==> config.mk <==
export PLATFORM = ihp-sg13g2
export DESIGN_NAME = pipe_stage_reg
export DESIGN_NICKNAME = d
export VERILOG_FILES = /design/src/rtl/pipe_stage_reg.sv
export SDC_FILE = /design/constraint.sdc
export NUM_CORES = 1
export LEC_CHECK = 0
export ABC_AREA = 1
export BUFFER_PORTS_ARGS = -buffer_cell sg13g2_buf_2
export CAP_MARGIN = 20
export CORE_AREA = 18 18 124 127
export DETAILED_ROUTE_END_ITERATION = 8
export DIE_AREA = 0 0 142 145
export GPL_ROUTABILITY_DRIVEN = 0
export GPL_TIMING_DRIVEN = 1
export PLACE_DENSITY = 0.85
export RECOVER_POWER = 25
export SYNTH_ARGS = -nofsm -noshare
export SYNTH_HDL_FRONTEND = slang
export SYNTH_SLANG_ARGS = --single-unit
==> constraint.sdc <==
create_clock -name clock -period 1.3 [get_ports clock]
set_input_delay 0.065 -clock clock [delete_from_list [all_inputs] [get_ports clock]]
set_output_delay 0.065 -clock clock [all_outputs]
set_load 0.05 [all_outputs]
==> src/rtl/pipe_stage_reg.sv <==
// pipe_stage_reg: pipeline stage register with valid/ready flow control,
// synchronous flush and bubble gating of side-effect control bits.
// Optional feature macro: PIPE_STAGE_SKID_EN adds a second (skid) entry so
// in_ready is a pure register output with no path from out_ready.
module pipe_stage_reg #(
  parameter int DATA_W = 69,
  parameter int CTRL_W = 3
) (
  input  logic              clock,
  input  logic              resetn,
  input  logic              flush,
  input  logic              in_valid,
  output logic              in_ready,
  input  logic [CTRL_W-1:0] in_ctrl,
  input  logic [DATA_W-1:0] in_data,
  output logic              out_valid,
  input  logic              out_ready,
  output logic [CTRL_W-1:0] out_ctrl,
  output logic [DATA_W-1:0] out_data
);

  // main register may take a new beat when empty or when its beat leaves
  logic load_en;
  logic in_fire;
  assign load_en = ~out_valid | out_ready;
  assign in_fire = in_valid & in_ready;

`ifdef PIPE_STAGE_SKID_EN
  logic              skid_valid;
  logic [CTRL_W-1:0] skid_ctrl;
  logic [DATA_W-1:0] skid_data;

  // skid entry only fills when main is full, so it never blocks a free slot
  assign in_ready = ~skid_valid;

  // main register: flush, then drain skid first (ordering), then input
  always_ff @(posedge clock or negedge resetn) begin
    if (!resetn) begin
      out_valid <= 1'b0;
      out_ctrl  <= '0;
      out_data  <= '0;
    end else if (flush) begin
      out_valid <= 1'b0;
      out_ctrl  <= '0;
    end else if (load_en) begin
      if (skid_valid) begin
        out_valid <= 1'b1;
        out_ctrl  <= skid_ctrl;
        out_data  <= skid_data;
      end else if (in_fire) begin
        out_valid <= 1'b1;
        out_ctrl  <= in_ctrl;
        out_data  <= in_data;
      end else begin
        out_valid <= 1'b0;
        out_ctrl  <= '0;
      end
    end
  end

  // skid register: capture a beat arriving during a stall, empty on drain
  always_ff @(posedge clock or negedge resetn) begin
    if (!resetn) begin
      skid_valid <= 1'b0;
      skid_ctrl  <= '0;
      skid_data  <= '0;
    end else if (flush) begin
      skid_valid <= 1'b0;
      skid_ctrl  <= '0;
    end else if (load_en) begin
      skid_valid <= 1'b0;
      skid_ctrl  <= '0;
    end else if (in_fire) begin
      skid_valid <= 1'b1;
      skid_ctrl  <= in_ctrl;
      skid_data  <= in_data;
    end
  end
`else
  // single entry: accept whenever the held beat is leaving or there is none
  assign in_ready = load_en;

  // main register: flush drops everything, a bubble clears ctrl, data holds
  always_ff @(posedge clock or negedge resetn) begin
    if (!resetn) begin
      out_valid <= 1'b0;
      out_ctrl  <= '0;
      out_data  <= '0;
    end else if (flush) begin
      out_valid <= 1'b0;
      out_ctrl  <= '0;
    end else if (load_en) begin
      if (in_fire) begin
        out_valid <= 1'b1;
        out_ctrl  <= in_ctrl;
        out_data  <= in_data;
      end else begin
        out_valid <= 1'b0;
        out_ctrl  <= '0;
      end
    end
  end
`endif

endmodule

==> results of run 1 <==
synthesized netlist by cell type:
cell	instances	share of area (%)
a21oi_1	1	0.16
buf_1	8	1.0
buf_2	12	1.9
buf_4	1	0.26
buf_8	3	1.3
dfrbpq_1	73	63
inv_1	3	0.29
inv_2	1	0.13
nand2_1	132	17
nand2_2	11	2.1
nand3_1	75	12
nor2_1	1	0.13
nor2_2	1	0.19
repair_timing:
action,4_1_cts,5_1_grt
resized for setup,0,1
hold buffers,77,0
endpoints found under the setup margin,0,1
endpoints found under the hold margin,75,0
worst min path at each step:
stage	end	slack, ns	depth (start not counted)
detailed placement	out_valid$_DFFE_PN0P_	0.20	2
CTS	out_data[37]$_DFFE_PN0P_	0.01	5
floorplan	out_valid$_DFFE_PN0P_	0.12	1
finish	out_data[37]$_DFFE_PN0P_	0.03	5
global placement	out_valid$_DFFE_PN0P_	0.21	2
global route	out_data[37]$_DFFE_PN0P_	0.04	5
state kept, by name (all words and copies together), names as in the netlist:
signal	cells
out_ctrl	3
out_data	69
out_valid	1
power groups by stage:
stage	sequential, mW	combinational, mW	clock, mW
after floorplan	4.03	0.216	0
after global placement	3.53	1.13	0
after detailed placement	3.54	1.15	0
after CTS	3.51	1.30	1.55
after global routing	3.54	1.37	1.67
final	3.52	1.29	1.54
layout make-up:
type | count | area [um^2] | share of cell area (%)
flip-flops and latches | 73 | 3576 | 40.89
repair buffers | 274 | 2930 | 33.51
multi-input cells | 221 | 1785 | 20.41
clock buffers | 17 | 391.9 | 4.481
clock inverters | 7 | 38.10 | 0.4357
inverters | 4 | 23.59 | 0.2697
worst min-delay path, stage by stage:
cell,delay [ns]
buf_2,0.06
inv_2,0.03
nor2_2,0.07
nand3_1,0.05
nand2_1,0.04
per-layer routing:
metal	global-route usage, %	vias up	wire length (um)
Metal1	-	1642	-
Metal2	31.02	1532	9408
Metal3	14.79	110	6295
Metal4	0.1098	0	679
Metal5	0	-	0
cell families after synthesis:
logic type	share of synthesized area, %
AOI/OAI and AO/OA	0.1609
DFF	63.44
buffers and inverters	4.892
and+or+nand+nor	31.51
per-stage QoR:
stage	cell area (um^2)	setup slack [ns]	std cells	utilization, %	power, mW
6_report	8745	0.09070	596	78.25	6.348
5_1_grt	8745	0.01356	596	78.25	6.576
2_1_floorplan	5637	0.3152	322	-	4.246
3_5_place_dp	7102	0.2976	495	63.54	4.691
3_3_place_gp	7102	0.3400	495	63.54	4.659
4_1_cts	8789	0.03836	596	78.64	6.365
==> impl_metrics.py, run 1 <==
metrics = {
    "worst_setup_path": {
        "worst-endpoint-required_ns": 1.24,
        "timing.critical_path.from_type": "input pin",
        "path_cells": "dlygate4sd3_1 -> buf_2 -> inv_1 -> nand2_1 -> buf_1 -> buf_2 -> buf_2",
        "worst_ep_arrival_time_ns": 1.14,
        "worst-r2r-setup-slack_ns": 0.20,
        "critical-path-top-cell-by-count": "buf_2",
        "crit_path_max_incr_delay_ns": 0.37,
        "critical_path.reg2reg.endpoint": "out_ctrl[1]$_DFFE_PN0P_",
        "critical_path.max_fanout": 8,
        "reg2reg_depth": 5,
        "cp_num_buf_inv": 6,
        "critical_path.reg2reg.startpoint": "out_valid$_DFFE_PN0P_",
        "cpMaxStageDelayCell": "dlygate4sd3_1",
        "crit_type": "in2out",
        "timing.critical_path.max_delay_family": "buffers and inverters",
        "critical_path.endpoint_type": "primary output",
        "cp-endpoint": "in_ready",
        "timing.critical_path.depth": 7,
        "crit_start": "out_ready",
    },
    "timing": {
        "final_period_util_pct": 93.02,
        "count_of_pins_over_their_slew_limit": 0,
        "timing.final.hold_violations": 0,
        "rsz0062_at_grt": "false",
        "shortest_period_the_worst_path_allows_ns": 1.209,
        "clock_skew_ns": 0.001980,
        "fin_hold_ws_ns": 0.02621,
        "timing.slew.headroom_pct": 89.63,
        "report.final.setup_viol": 0,
        "tightestPinTransition_ns": 0.2600,
        "fmaxAchievable_ghz": 0.8269,
        "setup_tns_ns": 0,
        "drv_fanout": 1,
    },
    "floorplan": {
        "die_area_um2": 20590,
        "floorplan.io_pins": 151,
        "initial_core_util_pct": 50.44,
        "placeableCoreArea_um2": 11180,
        "fp.dieW_um": 142,
        "tap_cells": 0,
        "rows": 28,
        "die_h_um": 145,
    },
    "drt": {
        "wl_per_cell_um": 27.49,
        "vias_per_cell": 5.510,
        "drtIter0Drc": 254,
        "detailroute.via_count": 3284,
        "number_of_iterations_in_the_first_detailed_routing_pass": 5,
        "drt.antenna.violating_nets": 0,
        "remaining_drc_errors": 0,
        "postRouteWirelength_mm": 16.38,
    },
    "grt": {
        "antenna_found_initial": 0,
        "via_count_of_the_first_global_routing_pass": 3311,
        "grt_start_max_net_pins": 17,
        "groute.usage.overall_pct": 11.05,
        "global_route.overflow_total": 0,
        "grt_first_pass_wirelength_mm": 24.98,
    },
    "power": {
        "p_clk_share_pct": 24.2,
        "power-per-cell-area_nw_per_um2": 725.9,
        "p_sw_mw": 1.565,
        "switching_portion_of_total_power_pct": 24.66,
        "max-vdd-ir-drop_uv": 12770,
        "share_comb_of_total_power_pct": 20.4,
        "power.leakage_nw": 233.9,
        "power_internal_mw": 4.782,
        "seqPwrFrac_pct": 55.4,
    },
    "cts": {
        "clockBufferDepth": 2,
        "tritoncts.num_buffers": 17,
        "insertion_delay_ns": 0.33,
        "tritoncts": "done",
        "count_of_buffers_added_by_post_cts_timing_repair_for_setup": 0,
        "clock-root-buffer": "buf_4",
        "h-tree-depth": 4,
        "clock_sinks": 73,
        "clkTransAtPathRegs_ns": 0.03,
    },
    "hold_path": {
        "hp-start": "in_valid",
        "worst_hold_path_type": "in2reg",
    },
    "synth": {
        "synth.distinct_cells": 13,
        "postSynthCellCount": 322,
        "yosysSeqAreaShare_pct": 63.44,
        "postSynthRegisterBits": 73,
        "syn_avg_cell_area_um2": 17.51,
        "ys_warn_count": 1,
        "syn_area_um2": 5637,
        "synthesis.nets": 399,
    },
    "job": {
        "drv_cap": 0,
    },
    "layout": {
        "antenna-diode-count": 0,
        "area_growth_pct": 55.13,
        "most-common-layout-cells": "nand2_1 (132), buf_2 (130), dlygate4sd3_1 (77)",
        "drive_gt1_share_pct": 27.01,
        "fill_cells": 448,
        "num-nets-final": 668,
        "final_common_cell": "nand2_1",
    },
    "placed_design": {
        "portBuffers": 150,
        "hpwlAfterDp_mm": 10.83,
    },
    "run_status": {
        "failing_checks": "max-fanout violations",
        "run_status": "complete, but fails checks",
    },
}
No activity file was read; power rests on OpenSTA's default activity.
==> run 2, diff against run 1 <==
Settings changed: CORE_AREA 18 18 124 127 to 18 18 123 126, CTS_BUF_LIST set to sg13g2_buf_4 sg13g2_buf_8, DIE_AREA 0 0 142 145 to 0 0 141 144, PLACE_DENSITY 0.85 to 0.87.
==> impl_metrics.py, run 2 (synthesis results as in run 1) <==
metrics = {
    "run_status": {
        "run_status": "complete, but fails checks",
        "failing_checks": "max-fanout violations",
    },
    "layout": {
        "seqCellArea_um2": 3576,
        "drive_gt1_share_pct": 30.90,
        "multiInputGateArea_um2": 1785,
        "most-common-layout-cells": "buf_2 (153), nand2_1 (132), dlygate4sd3_1 (77)",
        "final_common_cell": "buf_2",
        "layout_top_registers": "out_data: 69 flops, out_ctrl: 3 flops, out_valid: 1 flops",
        "max_reg_flops": 69,
        "registers.top_by_ff_count": "out_data",
        "fill_cells": 424,
        "area_growth_pct": 56.90,
        "antenna-diode-count": 0,
        "num-nets-final": 674,
    },
    "grt": {
        "antenna_found_initial": 0,
        "via_count_of_the_first_global_routing_pass": 3305,
        "global_route.overflow_total": 0,
        "groute.usage.overall_pct": 11.25,
        "grt_first_pass_wirelength_mm": 24.87,
        "grt_start_max_net_pins": 17,
    },
    "worst_setup_path": {
        "critical_path.max_fanout": 8,
        "crit_type": "reg2reg",
        "worst_ep_arrival_time_ns": 1.41,
        "worst-endpoint-required_ns": 1.51,
        "critical_path.endpoint_type": "flop",
        "timing.critical_path.from_type": "flop",
    },
    "cts": {
        "tritoncts.num_buffers": 17,
        "clock_sinks": 73,
        "clockBufferDepth": 2,
        "h-tree-depth": 4,
        "clkTransAtPathRegs_ns": 0.03,
        "tritoncts": "done",
        "count_of_buffers_added_by_post_cts_timing_repair_for_setup": 0,
        "clock-root-buffer": "buf_4",
        "insertion_delay_ns": 0.33,
    },
    "floorplan": {
        "die_area_um2": 20300,
        "fp.dieW_um": 141,
        "floorplan.io_pins": 151,
        "tap_cells": 0,
        "placeableCoreArea_um2": 11080,
        "initial_core_util_pct": 50.90,
        "die_h_um": 144,
        "rows": 28,
    },
    "power": {
        "max-vdd-ir-drop_uv": 8365,
        "power.leakage_nw": 224.9,
        "power-per-cell-area_nw_per_um2": 721.4,
    },
    "timing": {
        "timing.final.hold_violations": 0,
        "worst_slack_ns": 0.1057,
        "count_of_pins_over_their_slew_limit": 0,
        "report.final.setup_viol": 0,
        "timing.slew.headroom_pct": 90.77,
        "rsz0062_at_grt": "false",
        "drv_fanout": 1,
        "clock_skew_ns": 0.004132,
        "setup_tns_ns": 0,
        "tightestPinTransition_ns": 0.2316,
        "shortest_period_the_worst_path_allows_ns": 1.194,
        "fin_hold_ws_ns": 0.1460,
        "fmaxAchievable_ghz": 0.8373,
        "final_period_util_pct": 91.87,
    },
    "job": {
        "drv_cap": 0,
    },
    "drt": {
        "postRouteWirelength_mm": 16.46,
        "detailroute.via_count": 3353,
        "wl_per_cell_um": 27.34,
        "drtIter0Drc": 257,
        "drt.antenna.violating_nets": 0,
        "remaining_drc_errors": 0,
        "vias_per_cell": 5.570,
        "number_of_iterations_in_the_first_detailed_routing_pass": 4,
    },
    "hold_path": {
        "worst_hold_path_type": "in2reg",
    },
    "placed_design": {
        "hpwlAfterDp_mm": 11.31,
        "place_worst_setup_slack_ns": 0.2802,
        "portBuffers": 150,
    },
}
-- run 2: area by class of cell --
class,count,area share [%]
inverter,4,0.2667
clock buffer,17,4.431
timing repair buffer,280,34.26
multi-input combinational,221,20.18
clock inverter,7,0.4308
sequential,73,40.43
-- run 2: where the power goes --
part / switching [mW] / internal (mW) / total, mW
clock: 0.597 / 0.943 / 1.54
combinational: 0.858 / 0.463 / 1.32
sequential: 0.115 / 3.40 / 3.52
-- run 2: through the flow --
step                utilization, %  total power, mW  std cells  instance area [um^2]
floorplan                        -            4.246        322                  5637
global placement             64.76            4.666        501                  7172
detailed placement           64.76            4.705        501                  7172
CTS                          80.00            6.389        602                  8860
global route                 79.87            6.594        602                  8845
finish                       79.87            6.381        602                  8845
-- run 2: what timing repair did --
action	CTS	global route
endpoints found under the setup margin	0	3
gates resized for setup	0	2
endpoints found under the hold margin	73	0
hold buffers	77	0
-- run 2: critical path, cell delays in order, from the launching register on --
cell           delay (ns)
dfrbpq_1             0.20
nand2_1              0.11
buf_2                0.15
buf_1                0.13
a21oi_1              0.09
dlygate4sd3_1        0.39
-- run 2: worst paths after layout --
path / from / end / slack, ns / cells past startpoint
max: out_valid$_DFFE_PN0P_ / out_valid$_DFFE_PN0P_ / 0.11 / 5
min: in_valid / out_data[64]$_DFFE_PN0P_ / 0.15 / 6
max reg2reg: out_valid$_DFFE_PN0P_ / out_valid$_DFFE_PN0P_ / 0.11 / 5
min reg2reg: out_data[18]$_DFFE_PN0P_ / out_data[18]$_DFFE_PN0P_ / 0.29 / 2
max in group asynchronous: resetn / out_data[42]$_DFFE_PN0P_ / 0.73 / 4
min in group asynchronous: resetn / out_data[20]$_DFFE_PN0P_ / 0.20 / 2
-- run 2: routing by layer --
metal | GRT usage (%) | vias to the layer above | wire (um)
Metal2 | 32.43 | 1550 | 9502
Metal5 | 0 | - | 2
Metal4 | 0.06686 | 2 | 834
Metal3 | 14.45 | 147 | 6118
Metal1 | - | 1654 | -
==> run 3, diff against run 2 <==
Settings changed: ABC_AREA 1 to unset, CORE_AREA 18 18 123 126 to 18 18 120 123, DIE_AREA 0 0 141 144 to 0 0 138 141, GPL_TIMING_DRIVEN 1 to unset.
==> impl_metrics.py, run 3 <==
metrics = {
    "grt": {
        "antenna_found_initial": 0,
        "via_count_of_the_first_global_routing_pass": 2532,
        "grt_start_max_net_pins": 17,
        "groute.usage.overall_pct": 10.14,
        "grt_first_pass_wirelength_mm": 20.76,
        "global_route.overflow_total": 0,
    },
    "cts": {
        "tritoncts.num_buffers": 17,
        "clock_sinks": 73,
        "count_of_buffers_added_by_post_cts_timing_repair_for_setup": 0,
        "clockBufferDepth": 2,
        "clock-root-buffer": "buf_4",
        "insertion_delay_ns": 0.33,
        "clkTransAtPathRegs_ns": 0.03,
        "tritoncts": "done",
        "h-tree-depth": 4,
    },
    "layout": {
        "max_reg_flops": 69,
        "area_growth_pct": 58.46,
        "seqCellArea_um2": 3576,
        "most-common-layout-cells": "buf_2 (140), dlygate4sd3_1 (78), dfrbpq_1 (73)",
        "drive_gt1_share_pct": 38.67,
        "antenna-diode-count": 0,
        "fill_cells": 350,
        "registers.top_by_ff_count": "out_data",
        "multiInputGateArea_um2": 1383,
        "final_core_util_pct": 79.37,
        "final_common_cell": "buf_2",
        "layout_top_registers": "out_data: 69 flops, out_ctrl: 3 flops, out_valid: 1 flops",
        "num-nets-final": 509,
    },
    "floorplan": {
        "die_h_um": 141,
        "fp.dieW_um": 138,
        "floorplan.io_pins": 151,
        "die_area_um2": 19460,
        "placeableCoreArea_um2": 10390,
        "rows": 27,
        "initial_core_util_pct": 50.09,
        "tap_cells": 0,
    },
    "timing": {
        "report.final.setup_viol": 0,
        "rsz0062_at_grt": "false",
        "timing.final.hold_violations": 0,
        "drv_fanout": 1,
        "shortest_period_the_worst_path_allows_ns": 1.167,
        "timing.slew.headroom_pct": 90.27,
        "fin_hold_ws_ns": 0.2868,
        "setup_tns_ns": 0,
        "clock_skew_ns": 0.003736,
        "tightestPinTransition_ns": 0.2439,
        "final_period_util_pct": 89.78,
        "fmaxAchievable_ghz": 0.8568,
        "count_of_pins_over_their_slew_limit": 0,
    },
    "synth": {
        "syn_avg_cell_area_um2": 31.72,
        "synth.distinct_cells": 11,
        "postSynthCellCount": 164,
        "netlist_top_cells_area": "dfrbpq_1 (69%), mux2_1 (21%), mux2_2 (3.5%)",
        "synthDominantCellAreaShare_pct": 68.75,
        "synth-main-ff-cell": "dfrbpq_1",
        "yosysSeqAreaShare_pct": 68.75,
        "netlist_top_cells_count": "dfrbpq_1 (73), mux2_1 (60), mux2_2 (9)",
        "synthesis.nets": 241,
        "ys_warn_count": 1,
        "synth_most_common_cell": "dfrbpq_1",
        "most_area_hungry_cell_type_in_the_yosys_netlist": "dfrbpq_1",
        "postSynthRegisterBits": 73,
        "syn_area_um2": 5202,
    },
    "power": {
        "total_power_mw": 6.581,
        "p_clk_share_pct": 23.3,
        "p_sw_mw": 1.613,
        "power.leakage_nw": 227.5,
        "power-per-cell-area_nw_per_um2": 798.4,
        "share_comb_of_total_power_pct": 22.3,
        "switching_portion_of_total_power_pct": 24.51,
        "max-vdd-ir-drop_uv": 8880,
        "power_internal_mw": 4.968,
        "seqPwrFrac_pct": 54.4,
    },
    "worst_setup_path": {
        "crit_path_max_incr_delay_ns": 0.20,
        "critical_path.reg2reg.startpoint": "out_valid$_DFFE_PN0P_",
        "critical-path-top-cell-by-count": "buf_2",
        "crit_start": "out_valid$_DFFE_PN0P_",
        "path_cells": "nor2b_2 -> nor3_2 -> buf_8 -> buf_2 -> buf_2 -> mux2_2",
        "worst-r2r-setup-slack_ns": 0.13,
        "cpMaxStageDelayCell": "mux2_2",
        "worst-endpoint-required_ns": 1.51,
        "crit_type": "reg2reg",
        "critical_path.reg2reg.endpoint": "out_data[64]$_DFFE_PN0P_",
        "critical_path.endpoint_type": "flop",
        "reg2reg_depth": 6,
        "critical_path.max_fanout": 8,
        "timing.critical_path.from_type": "flop",
        "worst_ep_arrival_time_ns": 1.38,
        "cp-endpoint": "out_data[64]$_DFFE_PN0P_",
    },
    "placed_design": {
        "portBuffers": 150,
        "hpwlAfterDp_mm": 9.033,
    },
    "drt": {
        "drt.antenna.violating_nets": 0,
        "wl_per_cell_um": 32.25,
        "vias_per_cell": 5.584,
        "detailroute.via_count": 2440,
        "number_of_iterations_in_the_first_detailed_routing_pass": 4,
        "remaining_drc_errors": 0,
        "drtIter0Drc": 173,
        "postRouteWirelength_mm": 14.09,
    },
    "run_status": {
        "run_status": "complete, but fails checks",
        "failing_checks": "max-fanout violations",
    },
    "hold_path": {
        "worst_hold_path_type": "in2reg",
    },
    "job": {
        "drv_cap": 0,
    },
}
-- run 3: cell type report --
cell class	instances	area share (%)
Clock buffer	17	4.755
Clock inverter	7	0.4622
Timing Repair Buffer	257	34.49
Inverter	2	0.1321
Multi-Input combinational cell	81	16.77
Sequential cell	73	43.39
-- run 3: layer usage --
metal / wire (um) / vias up / GRT usage [%]
Metal1: - / 1184 / -
Metal3: 5507 / 65 / 13.68
Metal5: 6 / - / 0
Metal2: 8206 / 1189 / 29.10
Metal4: 373 / 2 / 0
-- run 3: cell families (layout without fill, tap and decap cells) --
kind of cell | Yosys count | after routing | share of synthesized area, %
DFF | 73 | 73 | 68.75
AOI/OAI and AO/OA | 4 | 4 | 0.6976
muxes | 69 | 69 | 24.38
and+or+nand+nor | 8 | 8 | 1.500
buffers and inverters | 10 | 283 | 4.674
-- run 3: repair_timing --
action / in CTS / in global routing
setup endpoints to repair: 0 / 5
endpoints found under the hold margin: 77 / 0
hold buffers: 78 / 0
gates resized for setup: 0 / 1
-- run 3: how the worst min path moves through the flow --
| stage | cells after the start | start | to |
|---|---|---|---|
| finish | 3 | in_data[27] | out_data[27]$_DFFE_PN0P_ |
| global route | 3 | in_data[20] | out_data[20]$_DFFE_PN0P_ |
| CTS | 3 | flush | out_ctrl[0]$_DFFE_PN0P_ |
| detailed placement | 2 | flush | out_ctrl[0]$_DFFE_PN0P_ |
| global placement | 2 | flush | out_ctrl[0]$_DFFE_PN0P_ |
| floorplan | 1 | flush | out_ctrl[0]$_DFFE_PN0P_ |
-- run 3: power groups by stage --
| stage | Clock, mW | Combinational (mW) | Sequential (mW) |
|---|---|---|---|
| 2_1_floorplan | 0 | 0.285 | 4.17 |
| 3_3_place_gp | 0 | 1.29 | 3.59 |
| 3_5_place_dp | 0 | 1.32 | 3.59 |
| 4_1_cts | 1.55 | 1.46 | 3.57 |
| 5_1_grt | 1.66 | 1.53 | 3.61 |
| 6_report | 1.54 | 1.47 | 3.58 |
-- run 3: through the flow --
stage | setup WS (ns) | instance area (um^2) | cells
2_1_floorplan | 0.2579 | 5202 | 164
3_3_place_gp | 0.2284 | 6552 | 332
3_5_place_dp | 0.06469 | 6574 | 335
4_1_cts | 0.05784 | 8277 | 437
5_1_grt | 0.07339 | 8243 | 437
6_report | 0.1329 | 8243 | 437
-- run 3: critical path: cells and delay by family, from the launching register on --
kind	cells	cell delay, ns
buffers and inverters	3	0.40
flip-flops	1	0.17
multiplexers	1	0.20
AND/OR/NAND/NOR	2	0.28
